File: src/rtl/forward_bypass_buf.sv
// Operand forwarding network for the EX stage. It selects each source operand from
// MEM, WB, a short history of retired writes, or the register file. It also flags
// load-use hazards and counts the cycles spent stalled on them.
module forward_bypass_buf #(
  parameter int unsigned XLEN       = 32,
  parameter int unsigned NUM_SRC    = 2,
  parameter int unsigned HIST_DEPTH = 2,
  parameter int unsigned CNT_W      = 16
) (
  input  logic                              clk,
  input  logic                              rst,
  input  logic                              advance,
  input  logic                              mem_load_regfile,
  input  logic                              mem_is_load,
  input  logic [4:0]                        mem_rd_num,
  input  logic [XLEN-1:0]                   mem_rd_data,
  input  logic                              wb_load_regfile,
  input  logic [4:0]                        wb_rd_num,
  input  logic [XLEN-1:0]                   wb_rd_data,
  input  logic [NUM_SRC-1:0][4:0]           ex_rs_num,
  input  logic [NUM_SRC-1:0]                ex_rs_used,
  input  logic [NUM_SRC-1:0][XLEN-1:0]      ex_rs_data,
  output logic [NUM_SRC-1:0][XLEN-1:0]      fwd_data,
  output logic [NUM_SRC-1:0][2:0]           fwd_sel,
  output logic                              load_use_stall,
  output logic [CNT_W-1:0]                  lu_stall_count
);

  // Keep the storage arrays legal when the history is disabled; they are tied off below.
  localparam int unsigned HistSlots = (HIST_DEPTH == 0) ? 1 : HIST_DEPTH;

  logic [HistSlots-1:0]           hist_valid_q;
  logic [HistSlots-1:0][4:0]      hist_num_q;
  logic [HistSlots-1:0][XLEN-1:0] hist_data_q;
  logic [CNT_W-1:0]               cnt_q;
  logic [CNT_W-1:0]               cnt_d;

  if (HIST_DEPTH > 0) begin : g_hist
    // Shift the retired WB write into entry 0 on every pipeline advance.
    // Only the valid bits clear on reset.
    always_ff @(posedge clk) begin
      if (rst) begin
        hist_valid_q <= '0;
      end else if (advance) begin
        for (int k = int'(HistSlots) - 1; k > 0; k--) begin
          hist_valid_q[k] <= hist_valid_q[k-1];
          hist_num_q[k]   <= hist_num_q[k-1];
          hist_data_q[k]  <= hist_data_q[k-1];
        end
        hist_valid_q[0] <= wb_load_regfile && (wb_rd_num != 5'd0);
        hist_num_q[0]   <= wb_rd_num;
        hist_data_q[0]  <= wb_rd_data;
      end
    end
  end else begin : g_no_hist
    assign hist_valid_q = '0;
    assign hist_num_q   = '0;
    assign hist_data_q  = '0;
  end

  // Per-operand priority select: MEM, WB, newest-to-oldest history, then regfile.
  always_comb begin
    load_use_stall = 1'b0;
    fwd_data       = ex_rs_data;
    fwd_sel        = '0;
    for (int i = 0; i < int'(NUM_SRC); i++) begin
      if (ex_rs_used[i] && (ex_rs_num[i] != 5'd0)) begin
        if (mem_load_regfile && (mem_rd_num == ex_rs_num[i])) begin
          // A pending load blocks every lower-priority source; the regfile value passes through.
          if (mem_is_load) begin
            load_use_stall = 1'b1;
          end else begin
            fwd_data[i] = mem_rd_data;
            fwd_sel[i]  = 3'd1;
          end
        end else if (wb_load_regfile && (wb_rd_num == ex_rs_num[i])) begin
          fwd_data[i] = wb_rd_data;
          fwd_sel[i]  = 3'd2;
        end else begin
          // Walk oldest to newest so the newest matching entry is the last one assigned.
          for (int k = int'(HIST_DEPTH) - 1; k >= 0; k--) begin
            if (hist_valid_q[k] && (hist_num_q[k] == ex_rs_num[i])) begin
              fwd_data[i] = hist_data_q[k];
              fwd_sel[i]  = 3'(3 + k);
            end
          end
        end
      end
    end
  end

  // Saturating increment while stalled.
  always_comb begin
    cnt_d = cnt_q;
    if (load_use_stall && (cnt_q != {CNT_W{1'b1}})) begin
      cnt_d = cnt_q + 1'b1;
    end
  end

  // Stall counter register; reset wins over any increment.
  always_ff @(posedge clk) begin
    if (rst) begin
      cnt_q <= '0;
    end else begin
      cnt_q <= cnt_d;
    end
  end

  assign lu_stall_count = cnt_q;

endmodule

File: config.mk
export PLATFORM = ihp-sg13g2
export DESIGN_NAME = forward_bypass_buf
export DESIGN_NICKNAME = d
export VERILOG_FILES = /design/src/rtl/forward_bypass_buf.sv
export SDC_FILE = /design/constraint.sdc
export NUM_CORES = 1
export LEC_CHECK = 0
export ABC_AREA = 1
export BUFFER_PORTS_ARGS = -buffer_cell sg13g2_buf_2
export CAP_MARGIN = 20
export CELL_PAD_IN_SITES_DETAIL_PLACEMENT = 1
export CELL_PAD_IN_SITES_GLOBAL_PLACEMENT = 1
export CORE_UTILIZATION = 44
export CTS_BUF_LIST = sg13g2_buf_4 sg13g2_buf_8
export DETAILED_ROUTE_END_ITERATION = 8
export GPL_TIMING_DRIVEN = 1
export PLACE_DENSITY_LB_ADDON = 0.1
export SLEW_MARGIN = 20
export SYNTH_ARGS = -nofsm -noshare
export SYNTH_HDL_FRONTEND = slang
export SYNTH_SLANG_ARGS = --single-unit
File: constraint.sdc
create_clock -name clk -period 2.33 [get_ports clk]
set_input_delay 0.233 -clock clk [delete_from_list [all_inputs] [get_ports clk]]
set_output_delay 0.233 -clock clk [all_outputs]
set_load 0.02 [all_outputs]
File: ihp-sg13g2_excerpts/config.mk
# Some lines of ihp-sg13g2/config.mk
# The design's config.mk overrides what is set with ?=.
export DONT_USE_CELLS += \
sg13g2_lgcp_1 \
sg13g2_sighold \
sg13g2_slgcp_1 \
sg13g2_dfrbp_2
export IO_PLACER_V ?= Metal2
export IO_PLACER_H ?= Metal3
export MIN_ROUTING_LAYER    ?= Metal2
export MAX_ROUTING_LAYER    ?= Metal5
File: ihp-sg13g2_excerpts/tech.lef
# Some lines of ihp-sg13g2/lef/sg13g2_tech.lef
LAYER Metal2
  TYPE ROUTING ;
  DIRECTION VERTICAL ;
  PITCH 0.48 ;
  WIDTH 0.20 ;
END Metal2
LAYER Metal3
  TYPE ROUTING ;
  DIRECTION HORIZONTAL ;
  PITCH 0.42 ;
  WIDTH 0.20 ;
END Metal3
LAYER Metal4
  TYPE ROUTING ;
  DIRECTION VERTICAL ;
  PITCH 0.48 ;
  WIDTH 0.20 ;
END Metal4
LAYER Metal5
  TYPE ROUTING ;
  DIRECTION HORIZONTAL ;
  PITCH 0.42 ;
  WIDTH 0.20 ;
END Metal5
# Some lines of ihp-sg13g2/lef/sg13g2_stdcell.lef
SITE CoreSite
  CLASS CORE ;
  SIZE 0.48 BY 3.78 ;
END CoreSite
File: ihp-sg13g2_excerpts/setRC.tcl
# Some lines of ihp-sg13g2/setRC.tcl
# Resistance in kohm and capacitance in pF, per um of wire. Final timing uses extracted values instead.
set_layer_rc -layer Metal2 -resistance 2.53519E-03 -capacitance 1.69121E-04
set_layer_rc -layer Metal3 -resistance 1.54329E-03 -capacitance 1.82832E-04
set_layer_rc -layer Metal4 -resistance 6.31424E-04 -capacitance 1.66454E-04
set_layer_rc -layer Metal5 -resistance 6.84051E-04 -capacitance 8.57431E-05
set_wire_rc -signal -resistance 2.07259E-03 -capacitance 1.73072E-04
set_wire_rc -clock -resistance 2.48603E-03 -capacitance 1.44812E-04
File: ihp-sg13g2_excerpts/cells.lib
/* Parts of the Liberty data used for synthesis and timing (excerpt, values as in the source).
   Cells: for some kinds of gate, the type with the most total area after synthesis of the first
   run. Some cells of the worst setup path after layout of the first run are included. Some of that
   path's arcs have their delay table, in full. Where several tables fit an arc's edges, the slowest
   sets its delay; tables that set no delay on this path are left out. Further tables are examples,
   with their first few index points only. Everything else is left out. */
/* ihp-sg13g2/lib/sg13g2_stdcell_typ_1p20V_25C.lib */
library (sg13g2_stdcell_typ_1p20V_25C) {
  delay_model : table_lookup;
  capacitive_load_unit (1,pf);
  leakage_power_unit : "1pW";
  time_unit : "1ns";
  voltage_unit : "1V";
  nom_temperature : 25;
  nom_voltage : 1.2;
  operating_conditions (sg13g2_stdcell_typ_1p20V_25C) {
    process : 1;
    temperature : 25;
    voltage : 1.2;
  }
  power_lut_template (POWER_7x7ds1) {
    variable_1 : input_transition_time;
    variable_2 : total_output_net_capacitance;
  }
  lu_table_template (TIMING_DELAY_7x7ds1) {
    variable_1 : input_net_transition;
    variable_2 : total_output_net_capacitance;
  }
  power_lut_template (passive_POWER_7x1ds1) {
    variable_1 : input_transition_time;
  }
  cell (sg13g2_a21o_1) {
    area : 12.7008;
    pin (X) {
      direction : "output";
      function : "((A1*A2)+B1)";
      timing () {
        related_pin : "A1";
        timing_sense : positive_unate;
        timing_type : combinational;
        when : "!B1";
        cell_rise (TIMING_DELAY_7x7ds1) {
          index_1 ("0.0186, 0.0966, 0.174, 0.3294, 0.6408, 1.263, 2.5074");
          index_2 ("0.001, 0.0234, 0.039, 0.0648, 0.108, 0.18, 0.3");
          values ( \
            "0.0807687, 0.15146, 0.195473, 0.267231, 0.386899, 0.586296, 0.918436", \
            "0.116643, 0.187459, 0.231451, 0.303439, 0.423359, 0.623019, 0.954578", \
            "0.142067, 0.214006, 0.258032, 0.330026, 0.450148, 0.649615, 0.981533", \
            "0.179515, 0.252822, 0.297045, 0.368987, 0.488854, 0.688005, 1.02054", \
            "0.23237, 0.310828, 0.354629, 0.426105, 0.545922, 0.745166, 1.07728", \
            "0.304206, 0.395567, 0.439475, 0.510596, 0.629839, 0.829268, 1.1608", \
            "0.396364, 0.507762, 0.554141, 0.625639, 0.74573, 0.944857, 1.27636" \
          );
        }
      }
    }
    pin (A1) {
      direction : "input";
      capacitance : 0.00271758;
    }
    pin (A2) {
      direction : "input";
      capacitance : 0.00280734;
    }
    pin (B1) {
      direction : "input";
      capacitance : 0.00263163;
    }
  }
  cell (sg13g2_a22oi_1) {
    area : 10.8486;
    cell_leakage_power : 138.865;
    pin (Y) {
      direction : "output";
      function : "!((A1*A2)+(B1*B2))";
      internal_power () {
        related_pin : "B2";
        rise_power (POWER_7x7ds1) {
          index_1 ("0.0186, 0.0966, 0.174");
          index_2 ("0.001, 0.0234, 0.039");
          values ( \
            "0.00281697, 0.00308297, 0.00307013", \
            "0.0025287, 0.00283682, 0.00290259", \
            "0.00258575, 0.00281569, 0.0028064" \
          );
        }
      }
    }
    pin (A1) {
      direction : "input";
      capacitance : 0.00310361;
    }
    pin (A2) {
      direction : "input";
      capacitance : 0.00309569;
    }
    pin (B1) {
      direction : "input";
      capacitance : 0.00303787;
    }
    pin (B2) {
      direction : "input";
      capacitance : 0.00301539;
    }
  }
  cell (sg13g2_dfrbpq_1) {
    area : 48.9888;
    cell_leakage_power : 510.516;
    pin (Q) {
      direction : "output";
      function : "IQ";
    }
    pin (CLK) {
      direction : "input";
      capacitance : 0.00276968;
      internal_power () {
        rise_power (passive_POWER_7x1ds1) {
          index_1 ("0.0186, 0.0966");
          values ( \
            "0.0110468, 0.0106605" \
          );
        }
      }
    }
    pin (D) {
      direction : "input";
      capacitance : 0.00141962;
    }
    pin (RESET_B) {
      direction : "input";
      capacitance : 0.00508666;
    }
    ff (IQ,IQN) {
      clear : "RESET_B'";
      clocked_on : "CLK";
      next_state : "D";
    }
  }
  cell (sg13g2_inv_1) {
    area : 5.4432;
    pin (Y) {
      direction : "output";
      function : "!(A)";
      timing () {
        related_pin : "A";
        timing_sense : negative_unate;
        timing_type : combinational;
        cell_fall (TIMING_DELAY_7x7ds1) {
          index_1 ("0.0186, 0.0966, 0.174, 0.3294, 0.6408, 1.263, 2.5074");
          index_2 ("0.001, 0.0234, 0.039, 0.0648, 0.108, 0.18, 0.3");
          values ( \
            "0.0198838, 0.0721482, 0.106608, 0.163526, 0.258838, 0.417664, 0.68239", \
            "0.0396842, 0.11785, 0.155482, 0.21366, 0.309006, 0.467732, 0.732414", \
            "0.0504068, 0.151895, 0.196172, 0.259858, 0.357974, 0.517016, 0.781368", \
            "0.0639681, 0.20284, 0.259958, 0.33725, 0.447722, 0.613551, 0.87889", \
            "0.0825663, 0.278092, 0.355484, 0.457674, 0.59548, 0.788178, 1.07181", \
            "0.10692, 0.382434, 0.493138, 0.633677, 0.820791, 1.06594, 1.40599", \
            "0.138582, 0.518518, 0.678865, 0.883179, 1.1421, 1.4823, 1.92415" \
          );
        }
      }
    }
    pin (A) {
      direction : "input";
      capacitance : 0.00286745;
    }
  }
  cell (sg13g2_nand2_1) {
    area : 7.2576;
    cell_leakage_power : 81.2456;
    pin (Y) {
      direction : "output";
      function : "!(A*B)";
    }
    pin (A) {
      direction : "input";
      capacitance : 0.00288593;
    }
    pin (B) {
      direction : "input";
      capacitance : 0.00297812;
    }
  }
  cell (sg13g2_o21ai_1) {
    area : 9.072;
    pin (Y) {
      direction : "output";
      function : "!((A1+A2)*B1)";
      timing () {
        related_pin : "B1";
        timing_sense : negative_unate;
        timing_type : combinational;
        when : "(!A1 * A2)";
        cell_fall (TIMING_DELAY_7x7ds1) {
          index_1 ("0.0186, 0.0966, 0.174, 0.3294, 0.6408, 1.263, 2.5074");
          index_2 ("0.001, 0.0234, 0.039, 0.0648, 0.108, 0.18, 0.3");
          values ( \
            "0.0305325, 0.125421, 0.189685, 0.295857, 0.473533, 0.769475, 1.2627", \
            "0.0513187, 0.164905, 0.230136, 0.336448, 0.514298, 0.81075, 1.30396", \
            "0.0623565, 0.198658, 0.268314, 0.376429, 0.554242, 0.850408, 1.34397", \
            "0.0764785, 0.250706, 0.332275, 0.450627, 0.633447, 0.929889, 1.42266", \
            "0.0946925, 0.325776, 0.429484, 0.57201, 0.778373, 1.08925, 1.58432", \
            "0.116567, 0.429012, 0.565673, 0.750947, 1.00547, 1.36629, 1.89842", \
            "0.139551, 0.558188, 0.747135, 0.995308, 1.33004, 1.78661, 2.42144" \
          );
        }
      }
    }
    pin (A1) {
      direction : "input";
      capacitance : 0.00337155;
    }
    pin (A2) {
      direction : "input";
      capacitance : 0.0033406;
    }
    pin (B1) {
      direction : "input";
      capacitance : 0.00320963;
    }
  }
}
Word-level counts from Yosys, hierarchy flattened
Index checks and enable logic that the tools add are counted.
Widths: inputs -> output; s select.
Operators by class
  $add $sub $neg: 1
  equality and inequality tests: 9
  multiplexer cells: 29
  bitwise gates (word level): 1
  reduce and logical (&&, ||, !) cells: 16
Operators by type and width (number)
  $mux 32: 12
  $eq 5x5->1: 8
  $mux 3: 10
  $add 16x1->16 const B: 1
  $ne 16x16->1 const B: 1
  $reduce_bool 5->1: 3
  $logic_and 1x1->1: 12
  $mux 1: 7
  $reduce_and 2->1: 1
  $not 1->1: 1
Word-level totals
  register bits after elaboration: 92
  input port bits: 156
  logic and storage cells: 62

Logic depth before layout (Yosys ltp)
Gate-level depths: netlist of the first run.
  word-level depth: 8
  depth in mapped cells: 17
  mapped depth without buffers: 14

Least setup slack after synthesis of the first run
Ideal clock, no wire load.
  path kind: input-to-output
  from: input port ex_rs_num[3] (netlist name)
  to: output port fwd_data[14] (netlist name)
  arrival time: 1402 ps
  data required time: 2097 ps
  setup slack: 695 ps
  stages: 11
  buffers on the path: 4
  path through: buf_2 xor2_1 nor3_1 nand2_1 buf_1 inv_1 buf_2 buf_1 o21ai_1 a21o_1 a21oi_1
RTL lines
  from (decl): RTL line 20  | input logic [NUM_SRC-1:0][4:0] ex_rs_num,
  to (decl): RTL line 23  | output logic [NUM_SRC-1:0][XLEN-1:0] fwd_data,

Use of the excerpt's cells after synthesis of the first run
Cells by type
  dfrbpq_1: number 92, area of all instances 4507.0 µm²
  a22oi_1: number 173, area of all instances 1876.8 µm²
  nand2_1: number 199, area of all instances 1444.3 µm²
  o21ai_1: number 88, area of all instances 798.3 µm²
  inv_1: number 146, area of all instances 794.7 µm²
  a21o_1: number 61, area of all instances 774.7 µm²
  other types (26): number 420, area of all instances 3989.9 µm²
  all cells: number 1179, area of all instances 14185.7 µm²

Worst setup path after layout of the first run, arc by arc
Extracted parasitics: loads include the wires, and delays are computed at the effective capacitance, not at the whole load.
Launch
  path kind: reg-to-output
  launch clock arrival: 0.2326 ns
Arcs
  dfrbpq_1: arc CLK to Q, transitions rise to rise, input wire delay 0.0000 ns, input slew 0.0329 ns, load capacitance 0.0199 pF, arc delay 0.2181 ns
  inv_1: arc A to Y, transitions rise to fall, input wire delay 0.0003 ns, input slew 0.0881 ns, load capacitance 0.0156 pF, arc delay 0.0868 ns
  a22oi_1: arc A1 to Y, transitions fall to rise, input wire delay 0.0000 ns, input slew 0.0677 ns, load capacitance 0.0044 pF, arc delay 0.0924 ns
  o21ai_1: arc B1 to Y, transitions rise to fall, input wire delay 0.0000 ns, input slew 0.0799 ns, load capacitance 0.0072 pF, arc delay 0.0769 ns
  nor2_1: arc B to Y, transitions fall to rise, input wire delay 0.0001 ns, input slew 0.0628 ns, load capacitance 0.0082 pF, arc delay 0.0931 ns
  nand2_1: arc A to Y, transitions rise to fall, input wire delay 0.0001 ns, input slew 0.0889 ns, load capacitance 0.0227 pF, arc delay 0.1576 ns
  inv_1: arc A to Y, transitions fall to rise, input wire delay 0.0006 ns, input slew 0.1445 ns, load capacitance 0.0222 pF, arc delay 0.1427 ns
  buf_2: arc A to X, transitions rise to rise, input wire delay 0.0002 ns, input slew 0.1248 ns, load capacitance 0.0501 pF, arc delay 0.1776 ns
  buf_2: arc A to X, transitions rise to rise, input wire delay 0.0024 ns, input slew 0.1091 ns, load capacitance 0.0369 pF, arc delay 0.1532 ns
  a21oi_1: arc A2 to Y, transitions rise to fall, input wire delay 0.0005 ns, input slew 0.0854 ns, load capacitance 0.0041 pF, arc delay 0.0825 ns
  o21ai_1: arc B1 to Y, transitions fall to rise, input wire delay 0.0000 ns, input slew 0.0533 ns, load capacitance 0.0074 pF, arc delay 0.0616 ns
  a21o_1: arc A1 to X, transitions rise to rise, input wire delay 0.0001 ns, input slew 0.1105 ns, load capacitance 0.0038 pF, arc delay 0.1300 ns
  a21oi_1: arc A1 to Y, transitions rise to fall, input wire delay 0.0000 ns, input slew 0.0357 ns, load capacitance 0.0068 pF, arc delay 0.0710 ns
  buf_2: arc A to X, transitions fall to fall, input wire delay 0.0001 ns, input slew 0.0626 ns, load capacitance 0.0256 pF, arc delay 0.1146 ns
At the end point
  arrival time: 1.8955 ns
  data required time: 2.0970 ns
  setup slack: 0.2015 ns

==> key figures, run 1 <==
Status
  • Outcome: finished, violations left
  • Violated checks: max-fanout violations

Final layout
  • Area growth from synthesis to final layout: 24.3%
  • Final non-filler cell total: ~1600
  • Diode count: 0
  • Commonest non-fill, non-tap cell in the layout: sg13g2_buf_2
  • Leading cell types in the layout, fill and taps excluded: sg13g2_buf_2, sg13g2_nand2_1, sg13g2_a22oi_1
  • Final net count: 1721
  • Number of inserted filler cells in the final layout: approximately 2500
  • Fraction of final layout cells with drive strength greater than 1: 0.190

Die
  • Core Region: ~32000 um^2
  • Count of standard-cell rows: 47
  • Die Ht: 215 um
  • Die X-Extent: 215 um
  • Number of ports placed on the die boundary: 243
  • Initial cell density of the core: 0.446
  • Die area: ~46000 um^2
  • Well-Tap Cells: 0

CTS
  • Count of buffers added by post-CTS timing repair for setup: 0
  • Clock Latency Late Sink: ~0.24 ns
  • CTS tree: built
  • CTS Buf Count: 17
  • Root buffer cell: sg13g2_buf_8
  • Number of buffers between clock root and the deepest sink: 2
  • H-tree level count: 4
  • Clock slew at reported path FFs: 0.03 ns
  • Count of clock tree sinks: 92

Power
  • Combinational Power Share: 0.213
  • Switching component of the power: ~1100 uW
  • Switching fraction of total power: 0.247
  • Cell-internal power: ~3200 uW
  • Power density cells: between 200 and 250 nW/um^2
  • Part of the total power dissipated in the clock network: 0.223
  • LEAKAGE: 0.795 uW
  • Maximum vdd ir drop: about 2900 uV
  • Sequential fraction of design power: 0.564

Detailed routing
  • DR pass1 iterations: 5
  • Metal2 wire length: approximately 24000 um
  • WL per Instance: between 20 and 30 um
  • First DRT Iteration DRCs: 614
  • Routed wl Metal4: roughly 1900 um
  • DR vias/cell: 6.05
  • Number of nets with antenna violations after detailed routing: 0
  • Routed length on Metal3: approximately 20000 um
  • Detailed-route wire length: ~46000 um
  • Number of remaining DRC errors: 0
  • Vias: 9486

Synthesis
  • YS warnings: 1
  • Largest cells by area after synthesis: sg13g2_dfrbpq_1, sg13g2_a22oi_1, sg13g2_nand2_1
  • Yosys reg bits: 92
  • Cell type with the highest aggregate area in the netlist: sg13g2_dfrbpq_1
  • Avg Inst Size Synth: roughly 12 um^2
  • Library cells used by synthesis: 32
  • Sequential share of the synthesized area: 0.318
  • Synth Instances: ~1200
  • Post-synth design cell area: 14200 um^2
  • Post-synth top area share: 0.318
  • Most used DFF post-synth: sg13g2_dfrbpq_1

STA
  • Unrepaired setup endpoints after global routing: false
  • Finish-stage setup viols: 0
  • Final TNS setup: 0 ns
  • Slew at the pin with the worst max-slew slack: between 0.3 and 0.4 ns
  • Worst Clk Skew: 0.00451 ns
  • Pins over their fanout limit: 1
  • Worst-case headroom to the max-slew limit: 0.877
  • Min cycle time layout: between 2 and 2.5 ns
  • Max Clk Rate: about 470 MHz
  • Final period util: 0.914
  • Hold Violations, Final: 0
  • Fin. max-slew vios: 0

Setup path
  • Cell depth of the worst setup path: 13
  • CP Capture Type: output pin
  • Highest-delay cell along the critical path: sg13g2_dfrbpq_1
  • Critical Setup Path Class: flip-flop to output pin
  • Top cell family by delay on the critical path: buffers and inverters
  • Total buffers and inverters traversed by the critical path: 5
  • Cell with the most instances on the worst path: sg13g2_buf_2
  • FF-to-FF path depth: 11
  • Startpoint of the worst register-to-register path: lu_stall_count[0]
  • Largest stage delay on the critical path: about 0.22 ns
  • Worst setup startpoint: hist_num_q[6]
  • Biggest fanout along the worst timing path: 8
  • Required time at the endpoint of the critical path: between 2 and 2.5 ns
  • Reg-to-reg critical path endpoint: lu_stall_count[5]
  • Reg-to-reg slack, setup: approximately 0.33 ns
  • Endpoint of the worst setup timing path: fwd_data[4]
  • Arrival @ worst endpoint: between 1.5 and 2 ns
  • Startpoint type of the worst setup path: flip-flop
  • CP Cell Sequence: inv_1 > a22oi_1 > o21ai_1 > nor2_1 > nand2_1 > inv_1 > buf_2 > buf_2 > a21oi_1 > o21ai_1 > a21o_1 > a21oi_1 > buf_2

Global route
  • Pin count of the biggest net entering global routing: 17
  • Wire length of the first global-routing pass: between 60000 and 70000 um
  • Initial antenna violation count: 0
  • Number of global-route vias before repair: about 9800
  • GRT Util Overall: 0.131
  • Remaining global-route overflow: 0

Placement
  • Buffers on Ports: approximately 240
  • Total instance count after detailed placement: 1546
  • Total half-perimeter wirelength after legalization and detailed placement: between 30000 and 40000 um
  • GP Congestion: between 0.5 and 0.6

Run
  • Max-Cap Viols: 0

Hold path
  • Hold/Removal Path Class: input port to flip-flop
## power groups by stage
stage,logic (uW),registers (uW),clock network (uW)
global route,1010,2440,1040
detailed placement,905,2440,0
CTS,909,2430,981
finish,916,2430,959
global placement,883,2440,0
floorplan,544,2410,0
## cell families after synthesis
kind of cell / share of synthesized area
XOR/XNOR: 0.0266
multiplexers: 0.0166
flip-flops: 0.318
AND/OR/NAND/NOR: 0.200
AO/OA/AOI/OAI: 0.320
buffers and inverters: 0.118
other: 0.000512
## cells in the mapped netlist, types with 9 or more instances
cell             count
sg13g2_a21o_1       61
sg13g2_a21oi_1     111
sg13g2_a22oi_1     173
sg13g2_buf_1        78
sg13g2_buf_2        12
sg13g2_dfrbpq_1     92
sg13g2_inv_1       146
sg13g2_mux2_1       13
sg13g2_nand2_1     199
sg13g2_nand2b_1      9
sg13g2_nand3_1      35
sg13g2_nand4_1      11
sg13g2_nor2_1       76
sg13g2_nor3_1       12
sg13g2_o21ai_1      88
sg13g2_xnor2_1      13
sg13g2_xor2_1       13
## flip-flops by register name, indices dropped and copies added, names as in the netlist
name / count
hist_valid_q: 2
hist_data_q: 64
lu_stall_count: 16
hist_num_q: 10
## per-layer routing
metal	vias to the layer above	track usage	share of wire
Metal1	4809	-	-
Metal2	4417	0.332	0.52
Metal3	254	0.203	0.44
Metal4	6	0.00269	0.041
Metal5	-	0	0.00098
## stage by stage
stage	total power (uW)	hold slack [ns]	cell area, um^2	worst slack [ns]	util
floorplan	2960	0.268	14900	0.695	-
global placement	3320	0.278	17200	0.302	0.541
detailed placement	3350	0.284	17200	0.288	0.541
CTS	4320	0.152	17600	0.116	0.554
global route	4490	0.161	17600	0.00972	0.555
finish	4300	0.168	17600	0.201	0.555
## worst min path at each step
stage	from	endpoint	slack, ns	cells past startpoint
after floorplan	hist_data_q[44]	hist_data_q[44]	0.27	2
after global placement	hist_data_q[49]	hist_data_q[49]	0.28	2
after detailed placement	hist_data_q[44]	hist_data_q[44]	0.28	2
after CTS	advance	hist_valid_q[1]	0.15	2
after global routing	advance	hist_valid_q[1]	0.16	2
final	advance	hist_valid_q[1]	0.17	2
## area by class of cell
cell class              instances  area (um^2)  share of cell area
multi-input cells             838         8010               0.454
flip-flops and latches         92         4510               0.256
repair buffers                376         3230               0.183
inverters                     148          809              0.0459
tie cells                      92          668              0.0379
clock buffers                  17          401              0.0227
clock inverters                 4         21.8             0.00123
## repair_timing
action	CTS	global route
hold endpoints to repair	0	0
gates resized for setup	0	8
endpoints found under the setup margin	0	25
hold buffers	0	0
No activity file was read; power rests on OpenSTA's default activity.
==> run 2, diff against run 1 <==
==> constraint.sdc (replaced) <==
create_clock -name clk -period 2.33 [get_ports clk]
set_input_delay 0.5825 -clock clk [delete_from_list [all_inputs] [get_ports clk]]
set_output_delay 0.5825 -clock clk [all_outputs]
set_load 0.02 [all_outputs]
==> key figures, run 2 (same netlist as run 1, synthesis figures left out) <==
Status
  • Outcome: finished, violations left (unchanged)
  • Violated checks: max-fanout violations, negative setup slack (was max-fanout violations)

Global route
  • Pin count of the biggest net entering global routing: 17 (unchanged)
  • GRT Util Overall: 0.151 (was 0.131)
  • Metal4 usage in global routing: 0.0108 (was 0.00269)
  • Metal2 Track Usage GR: 0.399 (was 0.332)
  • Metal3 Track Usage GR: 0.213 (was 0.203)
  • GRT busiest layer: Metal2 (unchanged)
  • Wire length of the first global-routing pass: 79200 um (was 69300 um)
  • Remaining global-route overflow: 0 (unchanged)
  • Initial antenna violation count: 0 (unchanged)
  • Number of global-route vias before repair: 10600 (was 9817)

Die
  • Count of standard-cell rows: 47 (unchanged)
  • Initial cell density of the core: 0.446 (unchanged)
  • Well-Tap Cells: 0 (unchanged)
  • Die X-Extent: 215 um (unchanged)
  • Die Ht: 215 um (unchanged)
  • Core Region: 31800 um^2 (unchanged)
  • Die area: 46100 um^2 (unchanged)
  • Number of ports placed on the die boundary: 243 (unchanged)

Setup path
  • CP Capture Type: output pin (unchanged)
  • Critical Setup Path Class: input port to output pin (was flip-flop to output pin)
  • Largest stage delay on the critical path: 0.18 ns (was 0.22 ns)
  • Required time at the endpoint of the critical path: 1.75 ns (was 2.10 ns)
  • Startpoint type of the worst setup path: input port (was flip-flop)
  • Arrival @ worst endpoint: 1.90 ns (about the same)
  • Total buffers and inverters traversed by the critical path: 5 (unchanged)
  • Top cell family by delay on the critical path: simple AND/OR/NAND/NOR gates (was buffers and inverters)
  • CP Cell Sequence: buf_2 > nor2_1 > nor4_2 > nand2_2 > buf_1 > and2_2 > buf_8 > a22oi_1 > nand2b_1 > nand4_1 > buf_2 > buf_8 (was inv_1 > a22oi_1 > o21ai_1 > nor2_1 > nand2_1 > inv_1 > buf_2 > buf_2 > a21oi_1 > o21ai_1 > a21o_1 > a21oi_1 > buf_2)
  • Biggest fanout along the worst timing path: 4 (was 8)
  • Highest-delay cell along the critical path: sg13g2_nor4_2 (was sg13g2_dfrbpq_1)

Detailed routing
  • First DRT Iteration DRCs: 863 (was 614)
  • Number of nets with antenna violations after detailed routing: 0 (unchanged)
  • DR pass1 iterations: 5 (unchanged)
  • DR vias/cell: 6.56 (was 6.05)
  • Detailed-route wire length: 56900 um (was 45800 um)
  • WL per Instance: 33.9 um (was 29.2 um)
  • Number of remaining DRC errors: 0 (unchanged)
  • Vias: 11000 (was 9486)

CTS
  • Number of buffers between clock root and the deepest sink: 2 (unchanged)
  • Root buffer cell: sg13g2_buf_8 (unchanged)
  • Count of clock tree sinks: 92 (unchanged)
  • Clock Latency Late Sink: 0.24 ns (about the same)
  • CTS tree: built (unchanged)
  • Clock slew at reported path FFs: 0.03 ns (about the same)
  • CTS Buf Count: 17 (unchanged)
  • H-tree level count: 4 (unchanged)

Final layout
  • Leading cell types in the layout, fill and taps excluded: sg13g2_buf_2, sg13g2_nand2_1, sg13g2_a22oi_1 (unchanged)
  • Register name with the most flops: hist_data_q (unchanged)
  • Area growth from synthesis to final layout: 54.4% (was 24.3%)
  • Number of flip-flops in the largest register: 64 (unchanged)
  • Commonest non-fill, non-tap cell in the layout: sg13g2_buf_2 (unchanged)
  • Area of all placed cells without fillers: 21900 um^2 (was 17600 um^2)
  • Diode count: 0 (unchanged)
  • Final net count: 1835 (was 1721)
  • Fraction of final layout cells with drive strength greater than 1: 0.325 (was 0.190)

STA
  • Hold Violations, Final: 0 (unchanged)
  • Worst-case headroom to the max-slew limit: 0.824 (was 0.877)
  • Pins over their fanout limit: 1 (unchanged)
  • Fin. max-slew vios: 0 (unchanged)
  • Worst Clk Skew: 0.00571 ns (was 0.00451 ns)
  • Worst Hold Slack: 0.289 ns (was 0.168 ns)
  • Final period util: 1.06 (was 0.914)
  • Finish-stage setup viols: 64 (was 0)
  • Unrepaired setup endpoints after global routing: true (was false)
  • Final setup margin: -0.150 ns (was 0.201 ns)
  • Slew at the pin with the worst max-slew slack: 0.442 ns (was 0.309 ns)
  • Max Clk Rate: 403 MHz (was 470 MHz)
  • Min cycle time layout: 2.48 ns (was 2.13 ns)
  • Final TNS setup: -5.90 ns (was 0 ns)

Run
  • Max-Cap Viols: 0 (unchanged)

Power
  • Part of the total power dissipated in the clock network: 0.210 (was 0.223)
  • Cell-internal power: 3430 uW (was 3240 uW)
  • Switching fraction of total power: 0.263 (was 0.247)
  • LEAKAGE: 0.609 uW (was 0.795 uW)
  • Switching component of the power: 1220 uW (was 1060 uW)
  • Combinational Power Share: 0.265 (was 0.213)
  • Sequential fraction of design power: 0.525 (was 0.564)
  • Maximum vdd ir drop: 8100 uV (was 2940 uV)
  • Power density cells: 212 nW/um^2 (was 244 nW/um^2)

Placement
  • GP Congestion: 0.576 (was 0.582)
  • Buffers on Ports: 242 (unchanged)
  • Cell Area, Placed: 18900 um^2 (was 17200 um^2)
  • Total half-perimeter wirelength after legalization and detailed placement: 40300 um (was 38400 um)
  • Pre-CTS worst setup slack: -0.236 ns (was 0.288 ns)

Hold path
  • Hold/Removal Path Class: flip-flop to flip-flop (was input port to flip-flop)
## run 2: power by group through the flow
| stage | combinational [uW] | clock (uW) | sequential, uW |
|---|---|---|---|
| after floorplan | 544 | 0 | 2410 |
| after global placement | 966 | 0 | 2440 |
| after detailed placement | 1000 | 0 | 2450 |
| after CTS | 1130 | 974 | 2430 |
| after global routing | 1320 | 1040 | 2450 |
| final | 1230 | 977 | 2440 |
## run 2: worst min-delay path, delay by kind of cell (launching register included)
family / cells / cell delay [ns]
AO/OA/AOI/OAI: 1 / 0.04
flip-flops: 1 / 0.18
AND/OR/NAND/NOR: 1 / 0.04
## run 2: per-layer routing
metal | routed length [um] | vias to the layer above | part of all wire
Metal1 | - | 5045 | -
Metal2 | 29900 | 5324 | 0.53
Metal3 | 22300 | 656 | 0.39
Metal4 | 4640 | 6 | 0.081
Metal5 | 34 | - | 0.00060
## run 2: what timing repair did
item                                    4_1_cts  5_1_grt
pin swaps                                    94       86
hold buffers                                  0        0
gates resized for setup                     185      100
setup buffers                                26       12
cloned                                        0        0
endpoints found under the setup margin       67       71
## run 2: worst paths after layout
check                                       start           endpoint  slack, ns  cells past startpoint
worst max-delay path                 wb_rd_num[0]       fwd_data[31]      -0.15                     12
worst min-delay path              hist_data_q[48]    hist_data_q[48]       0.29                      2
worst max register to register  lu_stall_count[0]  lu_stall_count[5]       0.23                     11
worst min register to register    hist_data_q[48]    hist_data_q[48]       0.29                      2
## run 2: final cells by class
cell class | instances | area, um^2
multi-input combinational | 838 | 8490
sequential | 92 | 4510
tie | 92 | 668
fill | 2264 | 9890
clock buffer | 17 | 401
clock inverter | 4 | 21.8
inverter | 148 | 876
timing repair buffer | 490 | 6950
## run 2: stage by stage
step | instances | total power, uW | util
after floorplan | 1270 | 2960 | -
after global placement | 1628 | 3400 | 0.595
after detailed placement | 1628 | 3450 | 0.595
after CTS | 1673 | 4530 | 0.664
after global routing | 1681 | 4810 | 0.689
final | 1681 | 4650 | 0.689
==> run 3, diff against run 2 <==
--- a/config.mk
+++ b/config.mk
@@ -10,6 +10,7 @@
 export CAP_MARGIN = 20
 export CELL_PAD_IN_SITES_DETAIL_PLACEMENT = 1
 export CELL_PAD_IN_SITES_GLOBAL_PLACEMENT = 1
+export CORE_MARGIN = 25
 export CORE_UTILIZATION = 44
 export CTS_BUF_LIST = sg13g2_buf_4 sg13g2_buf_8
 export DETAILED_ROUTE_END_ITERATION = 8
==> key figures, run 3 (same netlist as run 1, synthesis figures left out) <==
Power
  • LEAKAGE: 0.590 uW (was 0.609 uW)
  • Power density cells: 214 nW/um^2 (was 212 nW/um^2)
  • Design Power: 4770 uW (was 4650 uW)
  • Maximum vdd ir drop: 7660 uV (was 8100 uV)

Setup path
  • Reg-to-reg slack, setup: -0.02 ns (was 0.23 ns)
  • Top cell family by delay on the critical path: buffers and inverters (was simple AND/OR/NAND/NOR gates)
  • Required time at the endpoint of the critical path: 1.75 ns (about the same)
  • Total buffers and inverters traversed by the critical path: 7 (was 5)
  • FF-to-FF path depth: 11 (unchanged)
  • Highest-delay cell along the critical path: sg13g2_o21ai_1 (was sg13g2_nor4_2)
  • Cell depth of the worst setup path: 14 (was 12)
  • Cell with the most instances on the worst path: sg13g2_buf_16
  • Endpoint of the worst setup timing path: fwd_data[15] (was fwd_data[31])
  • CP Cell Sequence: buf_16 > buf_16 > buf_1 > o21ai_1 > nor2_2 > nand2_2 > inv_4 > buf_16 > buf_2 > nand2_1 > nand3_1 > a21o_1 > a22oi_1 > buf_2 (was buf_2 > nor2_1 > nor4_2 > nand2_2 > buf_1 > and2_2 > buf_8 > a22oi_1 > nand2b_1 > nand4_1 > buf_2 > buf_8)
  • Startpoint of the worst register-to-register path: lu_stall_count[0] (unchanged)
  • Arrival @ worst endpoint: 1.99 ns (was 1.90 ns)
  • CP Capture Type: output pin (unchanged)
  • Critical Setup Path Class: input port to output pin (unchanged)
  • Largest stage delay on the critical path: 0.24 ns (was 0.18 ns)
  • Startpoint type of the worst setup path: input port (unchanged)
  • Worst setup startpoint: ex_rs_num[0] (was wb_rd_num[0])
  • Biggest fanout along the worst timing path: 5 (was 4)
  • Reg-to-reg critical path endpoint: lu_stall_count[3] (was lu_stall_count[5])

CTS
  • Clock Latency Late Sink: 0.24 ns (about the same)
  • Count of clock tree sinks: 92 (unchanged)
  • Hold bufs inserted after CTS: 0 (unchanged)
  • Root buffer cell: sg13g2_buf_8 (unchanged)
  • Clock slew at reported path FFs: 0.03 ns (about the same)
  • CTS tree: built (unchanged)
  • CTS Buf Count: 17 (unchanged)
  • Number of buffers between clock root and the deepest sink: 2 (unchanged)
  • H-tree level count: 4 (unchanged)

Final layout
  • Final design utilization: 0.701 (was 0.689)
  • Fraction of final layout cells with drive strength greater than 1: 0.318 (was 0.325)
  • Commonest non-fill, non-tap cell in the layout: sg13g2_buf_2 (unchanged)
  • Area growth from synthesis to final layout: 57.1% (was 54.4%)
  • Leading cell types in the layout, fill and taps excluded: sg13g2_buf_2, sg13g2_nand2_1, sg13g2_a22oi_1 (unchanged)
  • Diode count: 0 (unchanged)
  • Register name with the most flops: hist_data_q (unchanged)
  • Number of inserted filler cells in the final layout: 2225 (was 2264)
  • Number of flip-flops in the largest register: 64 (unchanged)
  • Final net count: 1856 (was 1835)

Die
  • Number of ports placed on the die boundary: 243 (unchanged)
  • Die area: 52700 um^2 (was 46100 um^2)
  • Well-Tap Cells: 0 (unchanged)
  • Die X-Extent: 230 um (was 215 um)
  • Core Region: 31800 um^2 (unchanged)
  • Die Ht: 230 um (was 215 um)
  • Initial cell density of the core: 0.446 (unchanged)
  • Count of standard-cell rows: 47 (unchanged)

Detailed routing
  • Number of remaining DRC errors: 0 (unchanged)
  • Number of nets with antenna violations after detailed routing: 0 (unchanged)
  • First DRT Iteration DRCs: 1259 (was 863)
  • DR pass1 iterations: 5 (unchanged)
  • DR vias/cell: 7.03 (was 6.56)
  • Detailed-route wire length: 67000 um (was 56900 um)
  • WL per Instance: 39.4 um (was 33.9 um)
  • Vias: 12000 (was 11000)

Placement
  • GP Congestion: 0.566 (was 0.576)
  • Pre-CTS worst setup slack: -0.265 ns (was -0.236 ns)
  • Total half-perimeter wirelength after legalization and detailed placement: 41800 um (was 40300 um)
  • Buffers on Ports: 242 (unchanged)

STA
  • Finish-stage setup viols: 69 (was 64)
  • Pins over their fanout limit: 1 (unchanged)
  • Final setup margin: -0.246 ns (was -0.150 ns)
  • Min cycle time layout: 2.58 ns (was 2.48 ns)
  • Final period util: 1.11 (was 1.06)
  • Slew at the pin with the worst max-slew slack: 0.351 ns (was 0.442 ns)
  • Worst Hold Slack: 0.290 ns (was 0.289 ns)
  • Hold Violations, Final: 0 (unchanged)
  • Max Clk Rate: 388 MHz (was 403 MHz)
  • Worst-case headroom to the max-slew limit: 0.860 (was 0.824)
  • Worst Clk Skew: 0.00550 ns (was 0.00571 ns)
  • Unrepaired setup endpoints after global routing: true (unchanged)
  • Fin. max-slew vios: 0 (unchanged)

Global route
  • Wire length of the first global-routing pass: 77700 um (was 79200 um)
  • Initial antenna violation count: 0 (unchanged)
  • GRT Util Overall: 0.131 (was 0.151)
  • Pin count of the biggest net entering global routing: 17 (unchanged)
  • Number of global-route vias before repair: 10500 (was 10600)
  • Remaining global-route overflow: 0 (unchanged)

Status
  • Violated checks: max-fanout violations, negative setup slack (unchanged)
  • Outcome: finished, violations left (unchanged)

Hold path
  • Hold/Removal Path Class: flip-flop to flip-flop (unchanged)

Run
  • Max-Cap Viols: 0 (unchanged)
[run 3: changes by cell type in the layout (fill, tap and decap cells not counted), sizes merged]
cell  previous run  this run
buf            507       528
[run 3: how the worst min path moves through the flow]
stage                    startpoint              end  slack (ns)  cells after the start
floorplan           hist_data_q[44]  hist_data_q[44]        0.27                      2
global placement    hist_data_q[59]  hist_data_q[59]        0.28                      2
detailed placement  hist_data_q[48]  hist_data_q[48]        0.28                      2
CTS                 hist_data_q[48]  hist_data_q[48]        0.29                      2
global route        hist_data_q[56]  hist_data_q[56]        0.31                      2
finish              hist_data_q[59]  hist_data_q[59]        0.29                      2
[run 3: cell type report]
type | instances | area (um^2) | share of cell area
multi-input cells | 838 | 8540 | 0.383
clock buffers | 17 | 401 | 0.0180
inverters | 148 | 896 | 0.0402
flip-flops and latches | 92 | 4510 | 0.202
repair buffers | 511 | 7260 | 0.325
clock inverters | 4 | 21.8 | 0.000977
tie cells | 92 | 668 | 0.0300
[run 3: stage by stage]
stage / cells / TNS, ns / instance area, um^2
CTS: 1667 / -1.70 / 20600
floorplan: 1270 / 0 / 14900
detailed placement: 1625 / -11.03 / 18800
global route: 1702 / -19.38 / 22300
finish: 1702 / -9.51 / 22300
global placement: 1625 / -8.37 / 18800
[run 3: power by group]
part / internal [uW] / switching (uW)
clock network: 538 / 467
logic: 581 / 743
registers: 2340 / 109
[run 3: worst min-delay path, delay by kind of cell (launching register included)]
family / cells / cell delay [ns]
flops: 1 / 0.18
simple gates: 1 / 0.04
compound gates: 1 / 0.04
[run 3: per-layer routing]
layer	routed length, um	share of wire	track usage	vias up
Metal1	-	-	-	5087
Metal2	31800	0.47	0.329	5811
Metal3	26100	0.39	0.198	1047
Metal4	9020	0.13	0.0116	24
Metal5	113	0.0017	0	-
[run 3: what timing repair did]
item | CTS | global route
setup buffers | 21 | 38
setup endpoints to repair | 69 | 71
gates resized for setup | 164 | 157
pin swaps | 83 | 92
